This design was run with modified .lib files in place of the original ASAP7 PDK's. Gate delays, capacitances and power were changed (see the excerpt below), so these are not the results of the original ASAP7. The PDK's .lef, .gds and wire RC files are unchanged.

File: src/rtl/loader_pkg.sv
// Shared definitions for the program loader: FSM state encoding, host command bytes
// and the default end-of-program marker.
package loader_pkg;

  typedef enum logic [2:0] {
    StIdle,
    StLdRst,
    StLoad,
    StRunRst,
    StRun,
    StStRst,
    StStep
  } state_e;

  localparam logic [7:0] CMD_LOAD = 8'h4C;
  localparam logic [7:0] CMD_RUN  = 8'h52;
  localparam logic [7:0] CMD_STEP = 8'h53;
  localparam logic [7:0] CMD_EXIT = 8'h45;

  localparam logic [31:0] END_MARKER_DFLT = 32'hFFFF_FFFF;

endpackage

File: src/rtl/word_assembler.sv
// Packs an MSB-first byte stream into words; flags the cycle in which the last byte
// of a word arrives and presents the complete word alongside it.
module word_assembler #(
  parameter int unsigned NB_DATA = 32,
  parameter int unsigned NB_BYTE = 8
) (
  input  logic               clk,
  input  logic               i_rst_n,
  input  logic               i_clr,
  input  logic               i_en,
  input  logic               i_byte_valid,
  input  logic [NB_BYTE-1:0] i_byte,
  output logic               o_word_valid,
  output logic [NB_DATA-1:0] o_word
);

  localparam int unsigned NB_PER_WORD = NB_DATA / NB_BYTE;
  localparam int unsigned NB_IDX      = (NB_PER_WORD > 1) ? $clog2(NB_PER_WORD) : 1;
  localparam logic [NB_IDX-1:0] IDX_LAST = NB_IDX'(NB_PER_WORD - 1);

  // Only the leading bytes are stored; the final byte is taken straight from the input.
  logic [NB_DATA-NB_BYTE-1:0] r_shift;
  logic [NB_IDX-1:0]          r_idx;
  logic                       w_take;

  assign w_take = i_en && i_byte_valid;

  always_ff @(posedge clk or negedge i_rst_n) begin
    if (!i_rst_n) begin
      r_shift <= '0;
      r_idx   <= '0;
    end else if (i_clr) begin
      r_shift <= '0;
      r_idx   <= '0;
    end else if (w_take) begin
      r_shift <= {r_shift[NB_DATA-2*NB_BYTE-1:0], i_byte};
      r_idx   <= (r_idx == IDX_LAST) ? '0 : r_idx + NB_IDX'(1);
    end
  end

  assign o_word_valid = w_take && (r_idx == IDX_LAST);
  assign o_word       = {r_shift, i_byte};

endmodule

File: src/rtl/prog_loader.sv
// Host front end for the MIPS pipeline: loads IMEM from a UART byte stream, then
// drives pipeline reset and halt for free run (with watchdog) or single-step.
module prog_loader
  import loader_pkg::*;
#(
  parameter int unsigned         NB_DATA    = 32,
  parameter int unsigned         NB_BYTE    = 8,
  parameter int unsigned         IMEM_DEPTH = 64,
  parameter int unsigned         NB_CNT     = 7,
  parameter logic [NB_DATA-1:0]  END_MARKER = END_MARKER_DFLT,
  parameter int unsigned         RST_CYCLES = 2,
  parameter int unsigned         MAX_CYCLES = 1024,
  parameter int unsigned         NB_WDOG    = 11
) (
  input  logic               clk,
  input  logic               i_rst_n,
  input  logic               i_rx_valid,
  input  logic [NB_BYTE-1:0] i_rx_data,
  input  logic               i_pipe_done,
  output logic               o_rst_n_pipe,
  output logic               o_we_IF,
  output logic [NB_DATA-1:0] o_instruction_data,
  output logic               o_halt,
  output logic [NB_CNT-1:0]  o_prog_len,
  output logic               o_busy,
  output logic               o_done,
  output logic               o_error,
  output logic               o_timeout
);

  localparam int unsigned NB_RST = (RST_CYCLES > 1) ? $clog2(RST_CYCLES) : 1;
  localparam logic [NB_RST-1:0]  RST_LAST  = NB_RST'(RST_CYCLES - 1);
  localparam logic [NB_CNT-1:0]  CNT_FULL  = NB_CNT'(IMEM_DEPTH);
  localparam logic [NB_WDOG-1:0] WDOG_LAST = NB_WDOG'(MAX_CYCLES - 1);

  state_e               r_state, w_state_d;
  logic [NB_RST-1:0]    r_rst_cnt, w_rst_cnt_d;
  logic [NB_CNT-1:0]    r_cnt, w_cnt_d;
  logic [NB_WDOG-1:0]   r_wdog, w_wdog_d;
  logic                 r_rst_n_pipe, w_rst_n_pipe_d;
  logic                 r_halt, w_halt_d;
  logic                 r_we, w_we_d;
  logic [NB_DATA-1:0]   r_instr, w_instr_d;
  logic [NB_CNT-1:0]    r_prog_len, w_prog_len_d;
  logic                 r_busy, w_busy_d;
  logic                 r_done, w_done_d;
  logic                 r_error, w_error_d;
  logic                 r_timeout, w_timeout_d;
  logic                 w_step;
  logic                 w_asm_clr;
  logic                 w_asm_en;
  logic                 w_word_valid;
  logic [NB_DATA-1:0]   w_word;

  assign w_asm_clr = (r_state == StLdRst);
  assign w_asm_en  = (r_state == StLoad);

  word_assembler #(
    .NB_DATA (NB_DATA),
    .NB_BYTE (NB_BYTE)
  ) u_word_assembler (
    .clk          (clk),
    .i_rst_n      (i_rst_n),
    .i_clr        (w_asm_clr),
    .i_en         (w_asm_en),
    .i_byte_valid (i_rx_valid),
    .i_byte       (i_rx_data),
    .o_word_valid (w_word_valid),
    .o_word       (w_word)
  );

  always_comb begin
    w_state_d    = r_state;
    w_rst_cnt_d  = r_rst_cnt;
    w_cnt_d      = r_cnt;
    w_wdog_d     = r_wdog;
    w_we_d       = 1'b0;
    w_instr_d    = r_instr;
    w_prog_len_d = r_prog_len;
    w_done_d     = 1'b0;
    w_error_d    = r_error;
    w_timeout_d  = r_timeout;
    w_step       = 1'b0;

    unique case (r_state)
      StIdle: begin
        if (i_rx_valid) begin
          if (i_rx_data == CMD_LOAD) begin
            w_state_d    = StLdRst;
            w_rst_cnt_d  = '0;
            w_cnt_d      = '0;
            w_error_d    = 1'b0;
            w_prog_len_d = '0;
          end else if (i_rx_data == CMD_RUN) begin
            w_state_d   = StRunRst;
            w_rst_cnt_d = '0;
            w_wdog_d    = '0;
            w_timeout_d = 1'b0;
          end else if (i_rx_data == CMD_STEP) begin
            w_state_d   = StStRst;
            w_rst_cnt_d = '0;
            w_wdog_d    = '0;
            w_timeout_d = 1'b0;
          end
        end
      end
      StLdRst, StRunRst, StStRst: begin
        if (r_rst_cnt == RST_LAST) begin
          if (r_state == StLdRst)       w_state_d = StLoad;
          else if (r_state == StRunRst) w_state_d = StRun;
          else                          w_state_d = StStep;
        end else begin
          w_rst_cnt_d = r_rst_cnt + NB_RST'(1);
        end
      end
      StLoad: begin
        if (w_word_valid) begin
          if (w_word == END_MARKER) begin
            w_prog_len_d = r_cnt;
            w_state_d    = StIdle;
          end else if (r_cnt == CNT_FULL) begin
            w_error_d    = 1'b1;
            w_prog_len_d = r_cnt;
            w_state_d    = StIdle;
          end else begin
            w_we_d    = 1'b1;
            w_instr_d = w_word;
            w_cnt_d   = r_cnt + NB_CNT'(1);
          end
        end
      end
      StRun: begin
        // Completion takes priority over a watchdog expiring in the same cycle.
        if (i_pipe_done) begin
          w_done_d  = 1'b1;
          w_state_d = StIdle;
        end else if (r_wdog == WDOG_LAST) begin
          w_timeout_d = 1'b1;
          w_done_d    = 1'b1;
          w_state_d   = StIdle;
        end else begin
          w_wdog_d = r_wdog + NB_WDOG'(1);
        end
      end
      StStep: begin
        // r_halt low marks the single cycle the pipeline is actually advancing.
        if ((!r_halt && i_pipe_done) || (i_rx_valid && i_rx_data == CMD_EXIT)) begin
          w_done_d  = 1'b1;
          w_state_d = StIdle;
        end else if (i_rx_valid && i_rx_data == CMD_STEP) begin
          w_step = 1'b1;
        end
      end
      default: w_state_d = StIdle;
    endcase

    w_rst_n_pipe_d = !((w_state_d == StLdRst) || (w_state_d == StRunRst) ||
                       (w_state_d == StStRst));
    w_halt_d       = !((w_state_d == StRun) || w_step);
    w_busy_d       = (w_state_d != StIdle);
  end

  always_ff @(posedge clk or negedge i_rst_n) begin
    if (!i_rst_n) begin
      r_state      <= StIdle;
      r_rst_cnt    <= '0;
      r_cnt        <= '0;
      r_wdog       <= '0;
      r_rst_n_pipe <= 1'b0;
      r_halt       <= 1'b1;
      r_we         <= 1'b0;
      r_instr      <= '0;
      r_prog_len   <= '0;
      r_busy       <= 1'b0;
      r_done       <= 1'b0;
      r_error      <= 1'b0;
      r_timeout    <= 1'b0;
    end else begin
      r_state      <= w_state_d;
      r_rst_cnt    <= w_rst_cnt_d;
      r_cnt        <= w_cnt_d;
      r_wdog       <= w_wdog_d;
      r_rst_n_pipe <= w_rst_n_pipe_d;
      r_halt       <= w_halt_d;
      r_we         <= w_we_d;
      r_instr      <= w_instr_d;
      r_prog_len   <= w_prog_len_d;
      r_busy       <= w_busy_d;
      r_done       <= w_done_d;
      r_error      <= w_error_d;
      r_timeout    <= w_timeout_d;
    end
  end

  assign o_rst_n_pipe       = r_rst_n_pipe;
  assign o_we_IF            = r_we;
  assign o_instruction_data = r_instr;
  assign o_halt             = r_halt;
  assign o_prog_len         = r_prog_len;
  assign o_busy             = r_busy;
  assign o_done             = r_done;
  assign o_error            = r_error;
  assign o_timeout          = r_timeout;

endmodule

File: config.mk
export PLATFORM = asap7
export DESIGN_NAME = prog_loader
export DESIGN_NICKNAME = d
export VERILOG_FILES = /design/src/rtl/loader_pkg.sv /design/src/rtl/word_assembler.sv /design/src/rtl/prog_loader.sv
export SDC_FILE = /design/constraint.sdc
export NUM_CORES = 1
export LEC_CHECK = 0
export BC_NLDM_LIB_FILES = /design/modified/asap7sc7p5t_AO_RVT_FF_nldm_211120.lib /design/modified/asap7sc7p5t_INVBUF_RVT_FF_nldm_220122.lib /design/modified/asap7sc7p5t_OA_RVT_FF_nldm_211120.lib /design/modified/asap7sc7p5t_SIMPLE_RVT_FF_nldm_211120.lib /design/modified/asap7sc7p5t_SEQ_RVT_FF_nldm_220123.lib
export BUFFER_PORTS_ARGS = -buffer_cell BUFx2_ASAP7_75t_R
export CORE_UTILIZATION = 45
export CORNER = BC
export CTS_CLUSTER_DIAMETER = 50
export CTS_CLUSTER_SIZE = 30
export DETAILED_ROUTE_END_ITERATION = 12
export MAX_ROUTING_LAYER = M5
export PLACE_DENSITY = 0.65
export SLEW_MARGIN = 20
export SYNTH_ARGS = -nofsm -noshare
export SYNTH_HDL_FRONTEND = slang
export SYNTH_HIERARCHICAL = 1
export SYNTH_MINIMUM_KEEP_SIZE = 0
export SYNTH_SLANG_ARGS = --single-unit
export TNS_END_PERCENT = 50
File: constraint.sdc
# times in ps, capacitances in fF
create_clock -name clk -period 750 [get_ports clk]
set_input_delay 150 -clock clk [delete_from_list [all_inputs] [get_ports clk]]
set_output_delay 150 -clock clk [all_outputs]
set_load 0.5 [all_outputs]
File: asap7_excerpts/config.mk
# From asap7/config.mk (excerpt)
# A value set with ?= is a default, which the design's own settings replace.
export DONT_USE_CELLS          = *x1p*_ASAP7* *xp*_ASAP7*
export DONT_USE_CELLS          += SDF* ICG*
export IO_PLACER_H             ?= M4
export IO_PLACER_V             ?= M5
export MIN_ROUTING_LAYER       ?= M2
export MIN_CLK_ROUTING_LAYER   ?= M4
export MAX_ROUTING_LAYER       ?= M7
File: asap7_excerpts/tech.lef
# From asap7/lef/asap7_tech_1x_201209.lef (excerpt)
LAYER M1
  TYPE ROUTING ;
  DIRECTION VERTICAL ;
  PITCH 0.036 ;
  WIDTH 0.018 ;
END M1
LAYER M2
  TYPE ROUTING ;
  DIRECTION HORIZONTAL ;
  WIDTH 0.018 ;
  PITCH 0.045 0.036 ;
END M2
LAYER M3
  TYPE ROUTING ;
  DIRECTION VERTICAL ;
  PITCH 0.036 ;
  WIDTH 0.018 ;
END M3
LAYER M4
  TYPE ROUTING ;
  DIRECTION HORIZONTAL ;
  PITCH 0.048 ;
  WIDTH 0.024 ;
END M4
LAYER M5
  TYPE ROUTING ;
  DIRECTION VERTICAL ;
  PITCH 0.048 ;
  WIDTH 0.024 ;
END M5
LAYER M6
  TYPE ROUTING ;
  DIRECTION HORIZONTAL ;
  PITCH 0.064 ;
  WIDTH 0.032 ;
END M6
LAYER M7
  TYPE ROUTING ;
  DIRECTION VERTICAL ;
  PITCH 0.064 ;
  WIDTH 0.032 ;
  TYPE ROUTING ;
  DIRECTION VERTICAL ;
END M7
# From asap7/lef/asap7sc7p5t_28_R_1x_220121a.lef (excerpt)
SITE asap7sc7p5t
  CLASS CORE ;
  SIZE 0.054 BY 0.270 ;
END asap7sc7p5t
File: asap7_excerpts/setRC.tcl
# From asap7/setRC.tcl (excerpt)
# kohm/um and fF/um, for estimates until the routed wires are extracted.
set_layer_rc -layer M2 -resistance 4.62311E-02 -capacitance 1.84542E-01
set_layer_rc -layer M3 -resistance 3.63251E-02 -capacitance 1.53955E-01
set_layer_rc -layer M4 -resistance 2.03083E-02 -capacitance 1.89434E-01
set_layer_rc -layer M5 -resistance 1.93005E-02 -capacitance 1.71593E-01
set_layer_rc -layer M6 -resistance 1.18619E-02 -capacitance 1.76146E-01
set_layer_rc -layer M7 -resistance 1.25311E-02 -capacitance 1.47030E-01
set_wire_rc -signal -resistance 3.23151E-02 -capacitance 1.73323E-01
set_wire_rc -clock -resistance 5.13971E-02 -capacitance 1.44549E-01
File: asap7_excerpts/modified/cells.lib
/* modified .lib (not the original values) */
/* An excerpt, not the whole library; the values are the modified ones that the flow read. Cells:
   for some kinds of gate, the type with the most total area after synthesis of the first run. Some
   cells of the worst setup path after layout of the first run are included. Some of that path's
   arcs have their delay table, with only the index points near the path's slews and loads. The
   other tables are samples, cut to their first index points. Units and nominal conditions, the same
   in each file, are given once. Everything else is left out. */
/* /design/modified/asap7sc7p5t_AO_RVT_FF_nldm_211120.lib (modified) */
library (asap7sc7p5t_AO_RVT_FF_nldm_211120) {
  delay_model : table_lookup;
  capacitive_load_unit (1,ff);
  leakage_power_unit : "1pW";
  time_unit : "1ps";
  voltage_unit : "1V";
  nom_voltage : 0.77;
  lu_table_template (delay_template_7x7_x1) {
    variable_1 : input_net_transition;
    variable_2 : total_output_net_capacitance;
  }
  cell (AO21x1_ASAP7_75t_R) {
    area : 0.08748;
    pin (Y) {
      direction : output;
      function : "(A1 * A2) + (B)";
      timing () {
        related_pin : "A2";
        timing_sense : positive_unate;
        timing_type : combinational;
        cell_rise (delay_template_7x7_x1) {
          index_1 ("20, 40, 80");
          index_2 ("0.72, 1.44");
          values ( \
            "11.3197, 12.9689", \
            "13.2363, 14.8761", \
            "15.8272, 17.4972" \
          );
        }
      }
    }
    pin (A1) {
      direction : input;
      capacitance : 0.434006;
    }
    pin (A2) {
      direction : input;
      capacitance : 0.443921;
    }
    pin (B) {
      direction : input;
      capacitance : 0.444124;
    }
  }
  cell (AO21x2_ASAP7_75t_R) {
    area : 0.10206;
    leakage_power () {
      value : 70.7544;
    }
    pin (Y) {
      direction : output;
      function : "(A1 * A2) + (B)";
    }
    pin (A1) {
      direction : input;
      capacitance : 0.433745;
    }
    pin (A2) {
      direction : input;
      capacitance : 0.444891;
    }
    pin (B) {
      direction : input;
      capacitance : 0.445068;
    }
  }
}
/* /design/modified/asap7sc7p5t_INVBUF_RVT_FF_nldm_220122.lib (modified) */
library (asap7sc7p5t_INVBUF_RVT_FF_nldm_211120) {
  lu_table_template (delay_template_7x7_x1) {
    variable_1 : input_net_transition;
    variable_2 : total_output_net_capacitance;
  }
  power_lut_template (power_template_7x7_x1) {
    variable_1 : input_transition_time;
    variable_2 : total_output_net_capacitance;
  }
  cell (BUFx2_ASAP7_75t_R) {
    area : 0.0729;
    pin (Y) {
      direction : output;
      function : "A";
      timing () {
        related_pin : "A";
        timing_sense : positive_unate;
        timing_type : combinational;
        cell_rise (delay_template_7x7_x1) {
          index_1 ("5, 10");
          index_2 ("2.88, 5.76, 11.52");
          values ( \
            "15.2973, 19.4394, 27.277", \
            "16.8487, 20.9934, 28.8295" \
          );
        }
      }
    }
    pin (A) {
      direction : input;
      capacitance : 0.594353;
    }
  }
  cell (BUFx6f_ASAP7_75t_R) {
    area : 0.1458;
    leakage_power () {
      value : 253.102;
    }
    pin (Y) {
      direction : output;
      function : "A";
      internal_power () {
        related_pin : "A";
        rise_power (power_template_7x7_x1) {
          index_1 ("5, 10");
          index_2 ("2.88, 5.76, 11.52");
          values ( \
            "0.559209, 0.582058, 0.609029", \
            "0.545539, 0.567085, 0.586322" \
          );
        }
      }
    }
    pin (A) {
      direction : input;
      capacitance : 1.37315;
    }
  }
  cell (INVx1_ASAP7_75t_R) {
    area : 0.04374;
    leakage_power () {
      value : 30.9854;
    }
    pin (Y) {
      direction : output;
      function : "!A";
      timing () {
        related_pin : "A";
        timing_sense : negative_unate;
        timing_type : combinational;
        cell_rise (delay_template_7x7_x1) {
          index_1 ("5, 10");
          index_2 ("0.72, 1.44");
          values ( \
            "4.27289, 5.8976", \
            "5.48885, 7.2811" \
          );
        }
      }
      internal_power () {
        related_pin : "A";
        rise_power (power_template_7x7_x1) {
          index_1 ("5, 10");
          index_2 ("0.72, 1.44");
          values ( \
            "0.143625, 0.14792", \
            "0.138286, 0.140871" \
          );
        }
      }
    }
    pin (A) {
      direction : input;
      capacitance : 0.492276;
    }
  }
}
/* /design/modified/asap7sc7p5t_OA_RVT_FF_nldm_211120.lib (modified) */
library (asap7sc7p5t_OA_RVT_FF_nldm_211120) {
  lu_table_template (delay_template_7x7_x1) {
    variable_1 : input_net_transition;
    variable_2 : total_output_net_capacitance;
  }
  cell (OA211x2_ASAP7_75t_R) {
    area : 0.11664;
    leakage_power () {
      value : 110.969;
    }
    pin (Y) {
      direction : output;
      function : "(A1 * B * C) + (A2 * B * C)";
      timing () {
        related_pin : "A1";
        timing_sense : positive_unate;
        timing_type : combinational;
        cell_rise (delay_template_7x7_x1) {
          index_1 ("5, 10, 20");
          index_2 ("1.44, 2.88, 5.76");
          values ( \
            "16.4551, 18.907, 22.9565", \
            "17.6619, 20.0324, 24.1013", \
            "19.9853, 22.4133, 26.467" \
          );
        }
      }
    }
    pin (A1) {
      direction : input;
      capacitance : 0.405875;
    }
    pin (A2) {
      direction : input;
      capacitance : 0.427814;
    }
    pin (B) {
      direction : input;
      capacitance : 0.327763;
    }
    pin (C) {
      direction : input;
      capacitance : 0.335446;
    }
  }
}
/* /design/modified/asap7sc7p5t_SIMPLE_RVT_FF_nldm_211120.lib (modified) */
library (asap7sc7p5t_SIMPLE_RVT_FF_nldm_250407) {
  lu_table_template (delay_template_7x7) {
    variable_1 : input_net_transition;
    variable_2 : total_output_net_capacitance;
  }
  cell (AND2x2_ASAP7_75t_R) {
    area : 0.08748;
    cell_leakage_power : 84.0783;
    leakage_power () {
      value : 84.0783;
    }
    pin (Y) {
      direction : output;
      function : "(A * B)";
      timing () {
        related_pin : "A";
        timing_sense : positive_unate;
        timing_type : combinational;
        cell_rise (delay_template_7x7) {
          index_1 ("5, 10");
          index_2 ("1.44, 2.88");
          values ( \
            "10.1153, 11.8473", \
            "10.7904, 12.5208" \
          );
        }
      }
    }
    pin (A) {
      direction : input;
      capacitance : 0.508974;
    }
    pin (B) {
      direction : input;
      capacitance : 0.51931;
    }
  }
  cell (NAND2x1_ASAP7_75t_R) {
    area : 0.08748;
    cell_leakage_power : 40.1625;
    leakage_power () {
      value : 40.1625;
    }
    pin (Y) {
      direction : output;
      function : "(!A) + (!B)";
    }
    pin (A) {
      direction : input;
      capacitance : 0.841604;
    }
    pin (B) {
      direction : input;
      capacitance : 0.842829;
    }
  }
  cell (NAND2x2_ASAP7_75t_R) {
    area : 0.1458;
    pin (Y) {
      direction : output;
      function : "(!A) + (!B)";
      timing () {
        related_pin : "B";
        timing_sense : negative_unate;
        timing_type : combinational;
        cell_fall (delay_template_7x7) {
          index_1 ("10, 20, 40");
          index_2 ("11.52, 23.04, 46.08");
          values ( \
            "9.75378, 16.4212, 29.7188", \
            "11.5016, 18.1852, 31.4858", \
            "14.5681, 21.7066, 35.0346" \
          );
        }
      }
    }
    pin (A) {
      direction : input;
      capacitance : 1.63729;
    }
    pin (B) {
      direction : input;
      capacitance : 1.73297;
    }
  }
  cell (NOR2x1_ASAP7_75t_R) {
    area : 0.08748;
    cell_leakage_power : 34.8634;
    leakage_power () {
      value : 34.8634;
    }
    pin (Y) {
      direction : output;
      function : "(!A * !B)";
      timing () {
        related_pin : "A";
        timing_sense : negative_unate;
        timing_type : combinational;
        cell_rise (delay_template_7x7) {
          index_1 ("5, 10");
          index_2 ("0.72, 1.44");
          values ( \
            "4.25595, 5.44087", \
            "5.02041, 6.24315" \
          );
        }
      }
    }
    pin (A) {
      direction : input;
      capacitance : 0.806186;
    }
    pin (B) {
      direction : input;
      capacitance : 0.817101;
    }
  }
  cell (OR3x1_ASAP7_75t_R) {
    area : 0.08748;
    cell_leakage_power : 62.6138;
    leakage_power () {
      value : 62.6138;
    }
    pin (Y) {
      direction : output;
      function : "(A) + (B) + (C)";
    }
    pin (A) {
      direction : input;
      capacitance : 0.634084;
    }
    pin (B) {
      direction : input;
      capacitance : 0.594791;
    }
    pin (C) {
      direction : input;
      capacitance : 0.62688;
    }
  }
  cell (OR3x4_ASAP7_75t_R) {
    area : 0.13122;
    pin (Y) {
      direction : output;
      function : "(A) + (B) + (C)";
      timing () {
        related_pin : "C";
        timing_sense : positive_unate;
        timing_type : combinational;
        cell_fall (delay_template_7x7) {
          index_1 ("20, 40, 80, 160");
          index_2 ("2.88, 5.76");
          values ( \
            "27.2235, 29.729", \
            "29.6755, 32.1744", \
            "33.797, 36.3686", \
            "40.4818, 43.1276" \
          );
        }
      }
    }
    pin (A) {
      direction : input;
      capacitance : 0.634814;
    }
    pin (B) {
      direction : input;
      capacitance : 0.594911;
    }
    pin (C) {
      direction : input;
      capacitance : 0.623006;
    }
  }
  cell (TIEHIx1_ASAP7_75t_R) {
    area : 0.04374;
    cell_leakage_power : 0.942682;
    leakage_power () {
      value : 0.942682;
    }
    pin (H) {
      direction : output;
      function : "1";
    }
  }
  cell (XOR2x1_ASAP7_75t_R) {
    area : 0.17496;
    cell_leakage_power : 89.4706;
    leakage_power () {
      value : 89.4706;
    }
    pin (Y) {
      direction : output;
      function : "(A * !B) + (!A * B)";
      timing () {
        related_pin : "A";
        timing_sense : non_unate;
        timing_type : combinational;
        cell_rise (delay_template_7x7) {
          index_1 ("5, 10");
          index_2 ("0.72, 1.44, 2.88");
          values ( \
            "8.47884, 10.5367, 14.5189", \
            "9.65985, 11.7271, 15.7398" \
          );
        }
      }
    }
    pin (A) {
      direction : input;
      capacitance : 1.64944;
    }
    pin (B) {
      direction : input;
      capacitance : 1.64601;
    }
  }
}
/* /design/modified/asap7sc7p5t_SEQ_RVT_FF_nldm_220123.lib (modified) */
library (asap7sc7p5t_SEQ_RVT_FF_nldm_220123) {
  lu_table_template (delay_template_7x7) {
    variable_1 : input_net_transition;
    variable_2 : total_output_net_capacitance;
  }
  power_lut_template (passive_power_template_7x1) {
    variable_1 : input_transition_time;
  }
  cell (DFFASRHQNx1_ASAP7_75t_R) {
    area : 0.37908;
    leakage_power () {
      value : 143.003;
    }
    pin (QN) {
      direction : output;
      function : "IQN";
      timing () {
        related_pin : "CLK";
        timing_sense : non_unate;
        timing_type : rising_edge;
        cell_rise (delay_template_7x7) {
          index_1 ("5, 10");
          index_2 ("0.72, 1.44");
          values ( \
            "33.2495, 36.4282", \
            "34.6131, 37.8009" \
          );
        }
      }
    }
    pin (CLK) {
      direction : input;
      capacitance : 0.387427;
      internal_power () {
        when : "(!D * !RESETN * !SETN * !QN)";
        rise_power (passive_power_template_7x1) {
          index_1 ("5, 10, 20");
          values ( \
            "0.21408, 0.210982, 0.207982" \
          );
        }
      }
    }
    pin (D) {
      direction : input;
      capacitance : 0.48004;
    }
    pin (RESETN) {
      direction : input;
      capacitance : 0.61824;
    }
    pin (SETN) {
      direction : input;
      capacitance : 0.896634;
    }
    ff (IQN,IQNN) {
      clear : "!SETN";
      clocked_on : "CLK";
      next_state : "!D";
      preset : "!RESETN";
    }
  }
}
# results with the modified .lib
Word-level counts from Yosys, hierarchy flattened
Cells that the tools add are included.

storage, ports and cells
  register bits = 94

cells by class
  add/subtract/negate cells = 4
  equal/unequal tests = 31
  multiplexer cells = 64
  bitwise gates (word level) = 2
  reduce and logical (&&, ||, !) cells = 26

operator list
  kind                                                                     number
  11-bit two-way mux                                                       6
  7-bit two-way mux                                                        8
  24-bit two-way mux                                                       2
  3-bit two-way mux                                                        12
  32-bit equality test, second input constant                              1
  8-bit by 7-bit equality test with 1-bit output, second input constant    4
  7-bit one-hot mux with 2 select lines                                    2
  1-bit two-way mux                                                        24
  6-bit AND reduction                                                      4
  11-bit one-hot mux with 2 select lines                                   1
  2-bit != test, second input constant                                     10
  3-bit equality test, second input constant                               5
  3-bit one-hot mux with 5 select lines                                    1
  11-bit by 1-bit adder with 11-bit output, second input constant          1
  11-bit by 10-bit equality test with 1-bit output, second input constant  1
  3-bit by 2-bit equality test with 1-bit output, second input constant    3
  2-bit two-way mux                                                        4
  1-bit one-hot mux with 2 select lines                                    4
  2-bit nonzero test                                                       4
  7-bit by 1-bit adder with 7-bit output, second input constant            1
  7-bit equality test, second input constant                               1
  3-bit by 1-bit equality test with 1-bit output, second input constant    2
  3-bit != test, second input constant                                     2
  1-bit logical AND                                                        5
  13 further kinds                                                         19

Longest topological paths before layout
Gate-level depths: netlist of the first run.

  depth after elaboration = 10
  depth in mapped cells = 16
  depth with buffers taken out = 12

By module
The synthesis of the first run kept the hierarchy.

modules (own cells, without submodules)
  module          times used  cells an instance  area each (µm²)  sequential area each (µm²)
  prog_loader     1           372                52.911           25.777
  word_assembler  1           146                21.272           9.856

Least setup slack after synthesis of the first run
Ideal clock, no wire load.

  path type = in2reg
  from = input i_rx_valid
  to = register r_cnt[1]
  library setup time = 13.0 ps
  data arrival time = 310.4 ps
  required time = 737.0 ps
  path slack = 426.6 ps
  stages on the path = 13
  cell sequence = NAND2x2 > BUFx3 > OR3x4 > INVx1 > INVx1 > OR4x1 > OR2x2 > OR2x6 > BUFx12f > INVx11 > BUFx12f > AND3x1 > AO21x2

between the ends
  cells in the longest elaborated chain, start to end = 4
  elaborated cells between the ends (all ways) = 5
  those cells by class = eq/ne: 2; reduce/logical: 3

ends and longest elaborated chain
  what                           RTL line              source
  from (decl)                    prog_loader.sv:17     input logic i_rx_valid,
  1-bit logical AND              word_assembler.sv:26  assign w_take = i_en && i_byte_valid;
  1-bit logical AND              word_assembler.sv:41  assign o_word_valid = w_take && (r_idx == IDX_LAST);
  named net w_word_valid         prog_loader.sv:52     logic w_word_valid;
  2-bit != test (no line)        --
  6-bit AND reduction (no line)  --
  to (signal assigned)           prog_loader.sv:181    r_cnt <= w_cnt_d;
  to (decl)                      prog_loader.sv:38     logic [NB_CNT-1:0] r_cnt, w_cnt_d;

The timed path passes the listed nets, and every way through them passes these cells.
A chain may end at the register's enable or synchronous reset.

Worst setup path in the final report of the first run
Same ends and word-level chain as after synthesis.

The excerpt's cells in the synthesized netlist of the first run
instances and area
  cell type                      number  area of all instances (µm²)
  DFFASRHQNx1                    94      35.634
  INVx1                          94      4.112
  BUFx6f                         25      3.645
  AND2x2                         39      3.412
  OA211x2                        27      3.149
  NAND2x1                        34      2.974
  AO21x2                         28      2.858
  AO21x1                         21      1.837
  OR3x1                          20      1.750
  BUFx2                          20      1.458
  NOR2x1                         12      1.050
  XOR2x1                         1       0.175
  NAND2x2                        1       0.146
  OR3x4                          1       0.131
  TIEHIx1                        2       0.087
  types not in the excerpt (27)  99      11.766
  all cells                      518     74.183

Slew, load and delay along the final worst setup path of the first run
Extracted parasitics: loads include the wires, and delays are computed at the effective capacitance, not at the whole load.

start of the path
  path type = in2reg
  arrival at the input port = 150.0 ps

arc by arc
  cell type  arc      edges         input wire delay (ps)  input transition (ps)  load (fF)  arc delay (ps)  output arrival (ps)
  BUFx2      A to Y   rise to rise  0.1                    0.2                    4.65       15.8            165.9
  NAND2x2    B to Y   rise to fall  1.3                    18.3                   39.39      21.2            188.3
  OR3x4      C to Y   fall to fall  2.3                    60.2                   1.18       30.3            220.9
  INVx1      A to Y   fall to rise  0.1                    9.1                    0.97       5.8             226.8
  INVx1      A to Y   rise to fall  0.1                    7.1                    1.29       5.5             232.3
  OR4x1      C to Y   fall to fall  0.1                    7.0                    2.13       22.4            254.8
  OR2x2      B to Y   fall to fall  0.3                    13.5                   2.44       15.1            270.2
  OR2x6      B to Y   fall to fall  0.1                    7.9                    27.43      17.7            288.1
  INVx11     A to Y   fall to rise  17.4                   57.7                   24.11      13.8            319.3
  AO21x1     A2 to Y  rise to rise  12.5                   46.5                   0.53       13.2            345.0
  AO21x2     A2 to Y  rise to rise  0.0                    5.3                    0.66       9.8             354.8

at the end point
  data arrival time = 354.9 ps
  required time = 785.8 ps
  path slack = 430.9 ps

# results with the modified .lib
==> impl_metrics.toml, run 1 <==
[run_status]
run_status = "finished clean"

[power]
power.sequential.fraction_pct = 40.0
switchingPower_mw = 0.2217
leakage_nw = 32.29
power.density_nw_per_um2 = 7280
power.share.combinational_pct = 43.9
clock_power_share_pct = 16.1
p_int_mw = 0.3632
switch_share_pct = 37.91
total_power_mw = 0.5849
vdd_ir_drop_max_uv = 1457

[logic_synthesis]
post_synthesis_sequential_area_ratio_pct = 48.03
ys_warn_count = 33
yosys_register_bits = 94
synth_top_flop_cell = "DFFASRHQNx1_ASAP7_75t_R"
async_reset_ff_share_pct = 100.0
netlist.top_cell.by_area = "DFFASRHQNx1_ASAP7_75t_R"
synthesis.instances = 518
yosys-top-cells-area = "DFFASRHQNx1_ASAP7_75t_R 48%, INVx1_ASAP7_75t_R 5.5%, BUFx6f_ASAP7_75t_R 4.9%, AND2x2_ASAP7_75t_R 4.6%, OA211x2_ASAP7_75t_R 4.2%"
synth_area_per_cell_um2 = 0.1432
synth_top_area_share_pct = 48.03
synth.cell_area_um2 = 74.18
yosysUniqueCellTypes = 42

[floorplan]
die-width_um = 14.84
die_height_um = 14.84
core.rowCount = 47
design.die.area_um2 = 220.2
i_o_pin_cnt = 58
start_util_pct = 45.68
core_um2 = 162.4

[timing]
clock-skew-final_ps = 3.272
post-route-period-util_pct = 42.55
setup_violations = 0
grt_setup_unrepaired = "no"
worst_hold_slack_ps = 31.21
hold_viol_final = 0
final.min_clock_period_ps = 319.1
max_freq_ghz = 3.134
timing_max_transition_violations_final = 0
tightestPinTransition_ps = 122.3
setup_total_negative_slack_ps = 0
slew_headroom_pct = 61.79

[run]
max_cap_violations = 0

[setup_path]
worst_ep_required_time_ps = 786
timing.setup.critical_path_class = "input pin to flip-flop"
worst_setup_path_end_kind = "flip-flop"
critical-path-top-delay-family = "simple AND/OR/NAND/NOR gates"
worst_path_most_repeated_cell = "INVx1_ASAP7_75t_R"
worst-path-buf-inv = 4
worstPathArrival_ps = 355
cpPeakStageDelay_ps = 30
critPathLaunchType = "input pin"
timing.critical_path.cells = "BUFx2, NAND2x2, OR3x4, INVx1, INVx1, OR4x1, OR2x2, OR2x6, INVx11, AO21x1, AO21x2"
crit_slowest_cell = "OR3x4_ASAP7_75t_R"
crit_fanout = 51

[clock_tree]
post_cts_hold_buffer_count = 0
clock_root_buffer = "BUFx4_ASAP7_75t_R"
clk-insertion-delay-late_ps = 49
clkSlewWorstSetupHoldPaths_ps = 17
cts-resized-gates = 0
cts_tree = "done"
cts-root-to-sink-buffers = 2
tritoncts.num_buffers = 9
clock-sinks = 94
postCtsSetupRepairBufs = 0
cts_max_level = 3

[final_layout]
fin_nets = 638
post_route_cells_drive_above_1_share_pct = 31.85
antenna-diode-count = 0
finalInstanceArea_um2 = 80.35
finalNonFillerCells = 725
syn_to_final_growth_pct = 8.314

[grt]
grt_pass1_wl_mm = 2.118
global_route.usage.total_pct = 9.502
number_of_global_route_vias_before_repair = 4261
final_global_route_overflow_total = 0
pin_count_of_the_biggest_net_entering_global_routing = 60

[place]
gp_routability_congestion = 0.6014
detailed_place_hpwl_um = 919.8
post_dp_cell_area_um2 = 78.69
port-buffer-count = 57
post-place-cells = 709

[detailed_routing]
post_drt_wl_per_cell_um = 1.774
drt_pass1_iterations = 3
postRouteAntennaNets = 0
first_iter_violations = 149
vias = 4718
viasPerCell = 6.508
drc_markers = 0
drt-total-wl_mm = 1.286

[min_path]
hold_class = "flip-flop to flip-flop"
## cells in the mapped netlist, types with 2 or more instances
library cell / n
AND2x2_ASAP7_75t_R: 39
AND3x1_ASAP7_75t_R: 9
AND3x2_ASAP7_75t_R: 2
AND4x1_ASAP7_75t_R: 6
AND5x1_ASAP7_75t_R: 5
AO21x1_ASAP7_75t_R: 21
AO21x2_ASAP7_75t_R: 28
AOI21x1_ASAP7_75t_R: 7
BUFx12f_ASAP7_75t_R: 4
BUFx2_ASAP7_75t_R: 20
BUFx3_ASAP7_75t_R: 4
BUFx6f_ASAP7_75t_R: 25
DFFASRHQNx1_ASAP7_75t_R: 94
INVx1_ASAP7_75t_R: 94
INVx2_ASAP7_75t_R: 2
NAND2x1_ASAP7_75t_R: 34
NOR2x1_ASAP7_75t_R: 12
OA211x2_ASAP7_75t_R: 27
OA21x2_ASAP7_75t_R: 12
OAI21x1_ASAP7_75t_R: 17
OAI22x1_ASAP7_75t_R: 3
OR2x2_ASAP7_75t_R: 6
OR3x1_ASAP7_75t_R: 20
OR4x1_ASAP7_75t_R: 8
TIEHIx1_ASAP7_75t_R: 2
## final cells by class
class | instances | area [um^2]
Clock buffer | 13 | 1.385
Clock inverter | 3 | 0.2770
Fill cell | 873 | 82.06
Inverter | 98 | 4.491
Multi-Input combinational cell | 271 | 27.47
Sequential cell | 94 | 35.63
Tap cell | 94 | 2.741
Tie cell | 94 | 4.112
Timing Repair Buffer | 58 | 4.243
## metal layers
metal  global-route usage (%)  share of wire [%]  up-vias  wire (um)
M7                          -                  0        -          0
M6                          -                  0        0          0
M5                      2.513                2.8        0         36
M4                      1.992                6.4       38         82
M3                      13.64                 48      219        611
M2                      17.83                 43     2694        556
M1                          -                  -     1767          -
## layout by cell type (no fill, tap or decap), types with 2 or more instances in the layout
master / synthesis / layout
AND2x2_ASAP7_75t_R: 39 / 39
AND3x1_ASAP7_75t_R: 9 / 9
AND3x2_ASAP7_75t_R: 2 / 2
AND4x1_ASAP7_75t_R: 6 / 6
AND5x1_ASAP7_75t_R: 5 / 5
AO21x1_ASAP7_75t_R: 21 / 21
AO21x2_ASAP7_75t_R: 28 / 28
AOI21x1_ASAP7_75t_R: 7 / 7
BUFx2_ASAP7_75t_R: 20 / 57
BUFx4_ASAP7_75t_R: 0 / 9
BUFx4f_ASAP7_75t_R: 0 / 2
BUFx5_ASAP7_75t_R: 0 / 2
DFFASRHQNx1_ASAP7_75t_R: 94 / 94
INVx1_ASAP7_75t_R: 94 / 94
INVx2_ASAP7_75t_R: 2 / 2
INVx4_ASAP7_75t_R: 0 / 2
NAND2x1_ASAP7_75t_R: 34 / 34
NOR2x1_ASAP7_75t_R: 12 / 12
OA211x2_ASAP7_75t_R: 27 / 27
OA21x2_ASAP7_75t_R: 12 / 12
OAI21x1_ASAP7_75t_R: 17 / 17
OAI22x1_ASAP7_75t_R: 3 / 3
OR2x2_ASAP7_75t_R: 6 / 6
OR3x1_ASAP7_75t_R: 20 / 20
OR4x1_ASAP7_75t_R: 8 / 8
TIEHIx1_ASAP7_75t_R: 2 / 94
## through the flow
step | setup WS, ps | utilization [%]
detailed placement | 403.7 | 48.45
finish | 430.9 | 49.47
global placement | 407.8 | 48.45
CTS | 453.8 | 49.47
global route | 430.5 | 49.47
floorplan | 426.6 | -
## power by group through the flow
stage                     logic (mW)  clock network [mW]  registers [mW]
after floorplan                0.270                   0           0.229
final                          0.257              0.0940           0.234
after detailed placement       0.257                   0           0.237
after global placement         0.255                   0           0.236
after global routing           0.274               0.101           0.239
after CTS                      0.259              0.0954           0.234
## state kept, by name (all words and copies together) (netlist names)
signal,flops
r_rst_cnt,1
o_rst_n_pipe,1
o_we_IF,1
o_instruction_data,32
o_timeout,1
r_cnt,7
o_halt,1
o_busy,1
r_wdog,11
o_done,1
u_word_assembler/r_idx,2
o_prog_len,7
o_error,1
u_word_assembler/r_shift,24
r_state,3
## kinds of logic (layout without fill, tap and decap cells)
kind of cell,after synthesis,after routing,synth area share [%]
buf+inv,151,172,14.82
xor+xnor,1,1,0.2358
compound gates,120,120,17.51
simple gates,150,150,19.28
other cells,2,94,0.1179
flops,94,94,48.03
## final timing paths
path / start / to / slack [ps] / cells past startpoint
max in group asynchronous: i_rst_n / r_wdog[2] / 542 / 2
min reg2reg: r_wdog[10] / r_wdog[10] / 31 / 1
max: i_rx_valid / r_cnt[1] / 431 / 11
min in group asynchronous: i_rst_n / o_instruction_data[26] / 114 / 1
max reg2reg: r_state[1] / r_cnt[1] / 449 / 12
min: r_wdog[10] / r_wdog[10] / 31 / 1
(Power assumes the default switching activity.)
==> inputs of run 2 (changes only) <==
- ABC_AREA: unset -> 1
- PLACE_DENSITY: 0.65 -> 0.67
- clock period: 750 -> 270 ps (I/O delays scaled with it)
# results with the modified .lib
==> run 2 against run 1 <==
Effect of this change: clock skew rose by 0.73 ps; sequential power rose by 110%; critical path depth fell by 1; final cell count up 22%; register-to-register slack worse by 410 ps; die area is 13% higher; critical path type is now flip-flop to flip-flop; largest power group is now sequential cells; sequential share of layout area down 7.1 points.
==> impl_metrics.toml, run 2 <==
[final_layout]
layout.cells.most_common_list = "130 x NAND2x1_ASAP7_75t_R, 114 x INVx1_ASAP7_75t_R, 105 x NOR2x1_ASAP7_75t_R"
syn_to_final_growth_pct = 12.11
finalNonFillerCells = 883
number_of_flip_flops_under_the_largest_register_name = 32
layout.cells.most_common = "NAND2x1_ASAP7_75t_R"
antenna-diode-count = 0
seqCellArea_um2 = 35.63
post_route_cells_drive_above_1_share_pct = 14.30
area_of_the_multi_input_gates_um2 = 41.13
layout.filler_cells = 1020
fin_nets = 790

[clock_tree]
clock-sinks = 94
tritoncts.num_buffers = 9
post_cts_hold_buffer_count = 0
postCtsSetupRepairBufs = 0
cts_tree = "done"
cts_max_level = 3
clk-insertion-delay-late_ps = 50
cts-resized-gates = 0
cts-root-to-sink-buffers = 2
clock_root_buffer = "BUFx4_ASAP7_75t_R"
clkSlewWorstSetupHoldPaths_ps = 21

[logic_synthesis]
synth-xor-area-share_pct = 0
synthesized_area_fraction_occupied_by_adder_cells_pct = 0
synth_comb_area_leader = "simple AND/OR/NAND/NOR gates"
synth_top_flop_cell = "DFFASRHQNx1_ASAP7_75t_R"
synthesis.instances = 640
yosys.area_share.simple_pct = 36.54
synth.most_common_cell = "NAND2x1_ASAP7_75t_R"
compound_gate_portion_of_the_synthesized_area_pct = 11.65
async_reset_ff_share_pct = 100.0
post_synthesis_sequential_area_ratio_pct = 41.75
yosysUniqueCellTypes = 26
yosys-top-cells-area = "DFFASRHQNx1_ASAP7_75t_R 42%, NAND2x1_ASAP7_75t_R 13%, NOR2x1_ASAP7_75t_R 11%, AOI21x1_ASAP7_75t_R 7.7%, NAND3x1_ASAP7_75t_R 6.8%"
ys_warn_count = 33
synth_top_area_share_pct = 41.75
netlist.top_cell.by_area = "DFFASRHQNx1_ASAP7_75t_R"
yosys_register_bits = 94
synth_area_per_cell_um2 = 0.1334
synth_commonest_cells = "130 x NAND2x1_ASAP7_75t_R, 113 x INVx1_ASAP7_75t_R, 105 x NOR2x1_ASAP7_75t_R, 94 x DFFASRHQNx1_ASAP7_75t_R, 56 x AOI21x1_ASAP7_75t_R"
synth.cell_area_um2 = 85.35

[timing]
hold_viol_final = 0
worst_hold_slack_ps = 13.86
grt_setup_unrepaired = "no"
tightestPinTransition_ps = 130.2
final.min_clock_period_ps = 226.4
post-route-period-util_pct = 83.85
slew_headroom_pct = 59.31
setup_violations = 0
setup_total_negative_slack_ps = 0
clock-skew-final_ps = 4.006
max_freq_ghz = 4.417
timing_max_transition_violations_final = 0

[run_status]
run_status = "finished clean"

[setup_path]
worstPathArrival_ps = 263
timing.setup.critical_path_class = "flip-flop to flip-flop"
critPathLaunchType = "flip-flop"
crit_fanout = 41
r2r_cells = 10
worstSetupStartpoint = "r_state[0]"
worst_ep_required_time_ps = 306
worst_setup_path_end_kind = "flip-flop"
regToRegSetupSlack_ps = 44
critical_path.reg2reg.endpoint = "o_instruction_data[14]"
timing.rr.start = "r_state[0]"

[detailed_routing]
postRouteAntennaNets = 0
vias = 5238
drt-m2-wl_um = 577
viasPerCell = 5.932
drt_pass1_iterations = 3
first_iter_violations = 88
drc_markers = 0
post_drt_wl_per_cell_um = 1.569
route.m4.wl_um = 87
drt-total-wl_mm = 1.385
m3_wirelength_um = 674

[floorplan]
i_o_pin_cnt = 58
core.rowCount = 50
die_height_um = 15.77
start_util_pct = 46.09
design.die.area_um2 = 248.8
die-width_um = 15.77
core_um2 = 185.2

[min_path]
worst_hold_path.num_cells = 3
destination_of_the_worst_hold_path = "o_instruction_data[5]"
hold_class = "input pin to flip-flop"
worst_hold_startpoint = "i_rx_data[5]"

[place]
post-place-cells = 867
gp_routability_congestion = 0.5898
detailed_place_hpwl_mm = 1.057
port-buffer-count = 57

[power]
leakage_nw = 33.38
vdd_ir_drop_max_uv = 3196
power.density_nw_per_um2 = 12820
total_power_mw = 1.227

[grt]
grt_pass1_wl_mm = 2.343
number_of_global_route_vias_before_repair = 5107
global_route.usage.total_pct = 9.374
pin_count_of_the_biggest_net_entering_global_routing = 45
final_global_route_overflow_total = 0

[run]
max_cap_violations = 0
==> run 2: changes by cell type after synthesis, sizes merged, moves of 26 or more <==
cell	previous run	this run
NOR2	12	109
AOI21	7	56
BUF	53	27
NAND2	35	146
OA211	27	0
AND2	39	3
NAND3	1	36
AO21	49	17
==> run 2: cell families (layout without fill, tap and decap cells) <==
group                  count (synthesis)  count (layout)
buffers and inverters                145             196
AO/OA/AOI/OAI                         90              90
AND/OR/NAND/NOR                      309             309
other                                  2              94
flip-flops                            94              94
==> run 2: critical path, stage by stage (launching register included) <==
cell and delay (ps):
DFFASRHQNx1_ASAP7_75t_R 52, NAND2x1_ASAP7_75t_R 12, NOR2x2_ASAP7_75t_R 15, NAND2x2_ASAP7_75t_R 30, INVx5_ASAP7_75t_R 21, NAND2x2_ASAP7_75t_R 8, INVx2_ASAP7_75t_R 5, NAND2x1_ASAP7_75t_R 7
BUFx6f_ASAP7_75t_R 21, NOR2x1_ASAP7_75t_R 9, AOI21x1_ASAP7_75t_R 6
==> run 2: metrics by stage <==
stage / worst slack [ps] / instance area [um^2] / utilization (%)
after floorplan: 62.40 / 89.38 / -
after global placement: 60.69 / 93.75 / 50.63
after detailed placement: 55.73 / 93.75 / 50.63
after CTS: 52.08 / 95.69 / 51.68
after global routing: 40.51 / 95.69 / 51.68
final: 43.61 / 95.69 / 51.68
==> run 2: layout make-up <==
cell class              count  share of cell area, %
clock buffers              13                  1.783
flip-flops and latches     94                  37.24
multi-input cells         399                  42.98
well taps                 100                  3.047
clock inverters             3                 0.2438
tie cells                  94                  4.297
inverters                 118                  5.546
repair buffers             62                  4.861
==> run 2: metal layers <==
layer	up-vias	GRT usage [%]	share of wire, %
M7	-	-	0
M6	0	-	0
M5	0	2.710	3.2
M4	38	1.781	6.3
M3	187	13.96	49
M2	2914	16.94	42
M1	2099	-	-
==> run 2: power breakdown <==
| group | switching [mW] | internal (mW) |
|---|---|---|
| Sequential | 0.0814 | 0.405 |
| Combinational | 0.254 | 0.189 |
| Clock | 0.155 | 0.142 |
| Total | 0.491 | 0.736 |
==> run 2: worst max path at each step <==
stage	endpoint	depth (start not counted)	slack, ps
2_1_floorplan	o_prog_len[0]	14	62
3_3_place_gp	o_instruction_data[3]	10	61
3_5_place_dp	o_instruction_data[9]	10	56
4_1_cts	o_instruction_data[4]	10	52
5_1_grt	o_instruction_data[11]	10	41
6_report	o_instruction_data[14]	10	44
==> inputs of run 3 (changes only) <==
- clock period: 270 -> 180 ps (I/O delays scaled with it)
# results with the modified .lib
==> run 3 against run 2 <==
Effect of this change: sequential power rose by 50%; via count rose by 2.3%; core utilization rose by 0.81 points; total power rose by 51%; worst setup slack got worse by 28 ps; clock power rose by 48%; maximum frequency rose by 38%; final area rose by 1.6%; largest cell class unchanged.
==> impl_metrics.toml, run 3 (synthesis gave the netlist of run 2 again) <==
[detailed_routing]
drt-m2-wl_um = 591
viasPerCell = 5.972
first_iter_violations = 78
drt_pass1_iterations = 4
post_drt_wl_per_cell_um = 1.623
postRouteAntennaNets = 0
route.m4.wl_um = 105
m3_wirelength_um = 720
drt-total-wl_mm = 1.456
vias = 5357
drc_markers = 0

[power]
clock_power_share_pct = 23.7
switchingPower_mw = 0.7436
leakage_nw = 34.79
p_int_mw = 1.108
vdd_ir_drop_max_uv = 5312
power.share.combinational_pct = 37.0
power.sequential.fraction_pct = 39.3
power.density_nw_per_um2 = 19050
switch_share_pct = 40.16

[timing]
final.min_clock_period_ps = 164.1
post-route-worst-setup-slack_ps = 15.92
clock-skew-final_ps = 3.148
hold_viol_final = 0
worst_hold_slack_ps = 1.703
timing_max_transition_violations_final = 0
tightestPinTransition_ps = 91.97
slew_headroom_pct = 71.26
grt_setup_unrepaired = "no"
setup_violations = 0
post-route-period-util_pct = 91.16
max_freq_ghz = 6.095

[min_path]
hold_class = "input pin to async pin"

[clock_tree]
cts_tree = "done"
cts_max_level = 3
cts-resized-gates = 0
cts-root-to-sink-buffers = 2
clock-sinks = 94
clkSlewWorstSetupHoldPaths_ps = 19
tritoncts.num_buffers = 9
clk-insertion-delay-late_ps = 49
clock_root_buffer = "BUFx4_ASAP7_75t_R"

[final_layout]
post_route_cells_drive_above_1_share_pct = 16.06
layout.cells.most_common = "NAND2x1_ASAP7_75t_R"
antenna-diode-count = 0
fin_nets = 804
syn_to_final_growth_pct = 13.87
layout.cells.most_common_list = "128 x NAND2x1_ASAP7_75t_R, 114 x INVx1_ASAP7_75t_R, 105 x NOR2x1_ASAP7_75t_R"
number_of_flip_flops_under_the_largest_register_name = 32

[setup_path]
worst_path_most_repeated_cell = "NAND2x2_ASAP7_75t_R"
r2r_cells = 10
crit_fanout = 15
timing.critical_path.cells = "NAND2x1, NOR2x2, NAND2x2, INVx5, NAND2x2, INVx4, NAND2x2, BUFx3, NOR2x1, AOI21x1"
critical_path.reg2reg.endpoint = "o_instruction_data[17]"
cpPeakStageDelay_ps = 52
worst_ep_required_time_ps = 216
worst_setup_path_end_kind = "flip-flop"
timing.setup.critical_path_class = "flip-flop to flip-flop"
worstPathArrival_ps = 200
critPathLaunchType = "flip-flop"
regToRegSetupSlack_ps = 16
crit_slowest_cell = "DFFASRHQNx1_ASAP7_75t_R"
timing.rr.start = "r_state[0]"

[grt]
final_global_route_overflow_total = 0
pin_count_of_the_biggest_net_entering_global_routing = 31
grt_pass1_wl_mm = 2.408
global_route.usage.total_pct = 9.690
number_of_global_route_vias_before_repair = 5140

[place]
detailed_place_hpwl_mm = 1.113
pre_cts_slack_ps = 20.98
port-buffer-count = 57
gp_routability_congestion = 0.5819

[floorplan]
die-width_um = 15.77
design.die.area_um2 = 248.8
core.rowCount = 50
core_um2 = 185.2
start_util_pct = 46.09
i_o_pin_cnt = 58
die_height_um = 15.77

[run]
max_cap_violations = 0

[run_status]
run_status = "finished clean"
[run 3: cell count changes in the layout (fill, tap and decap cells not counted)]
cell / previous run / this run
BUFx5_ASAP7_75t_R: 2 / 0
BUFx3_ASAP7_75t_R: 4 / 9
BUFx6f_ASAP7_75t_R: 1 / 5
BUFx2_ASAP7_75t_R: 57 / 62
INVx3_ASAP7_75t_R: 0 / 1
NAND2x1_ASAP7_75t_R: 130 / 128
BUFx4f_ASAP7_75t_R: 1 / 3
INVx2_ASAP7_75t_R: 3 / 2
INVx4_ASAP7_75t_R: 2 / 3
INVx5_ASAP7_75t_R: 2 / 1
NAND2x2_ASAP7_75t_R: 16 / 18
[run 3: layout make-up]
cell class	instances	area, um^2
clock inverters	3	0.2041
repair buffers	76	6.036
well taps	100	2.916
tie cells	94	4.112
flip-flops and latches	94	35.63
multi-input cells	399	41.25
fillers	982	87.98
clock buffers	13	1.706
inverters	118	5.336
[run 3: how the worst max path moves through the flow]
stage                 start                      to  cells past startpoint
3_5_place_dp     r_state[0]  o_instruction_data[17]                     10
4_1_cts          r_state[0]  o_instruction_data[17]                     10
5_1_grt          r_state[0]  o_instruction_data[17]                     10
2_1_floorplan    r_state[0]  o_instruction_data[17]                     13
6_report         r_state[0]  o_instruction_data[17]                     10
3_3_place_gp   i_rx_data[3]  o_instruction_data[17]                     10
[run 3: layer usage]
metal  part of all wire (%)  global-route usage (%)
M2                       41                   17.48
M3                       49                   15.05
M4                      7.2                   1.542
M5                      2.7                   2.297
M6                        0                       -
M7                        0                       -
[run 3: worst max-delay path, delay by kind of cell (launching register included)]
family / cells / cell delay (ps)
compound gates: 1 / 6
buf+inv: 3 / 35
flops: 1 / 52
simple gates: 6 / 52
[run 3: stage by stage]
stage               setup TNS (ps)  instance area, um^2  std cells  util, %  total power, mW
floorplan                   -117.6                89.96        732        -            1.221
global placement                 0                94.92        876    51.26            1.416
detailed placement               0                94.92        876    51.26            1.432
CTS                              0                97.19        897    52.49            1.871
global route                     0                97.19        897    52.49            1.944
finish                           0                97.19        897    52.49            1.852
[run 3: power groups by stage]
| stage | clock (mW) | combinational, mW | sequential, mW |
|---|---|---|---|
| after detailed placement | 0 | 0.690 | 0.742 |
| after global routing | 0.468 | 0.736 | 0.741 |
| after CTS | 0.448 | 0.693 | 0.730 |
| final | 0.440 | 0.684 | 0.728 |
| after floorplan | 0 | 0.499 | 0.722 |
| after global placement | 0 | 0.679 | 0.737 |
[run 3: repair_timing]
item | CTS | global route
hold endpoints to repair | 9 | 0
hold buffers | 5 | 0
setup buffers | 0 | 0
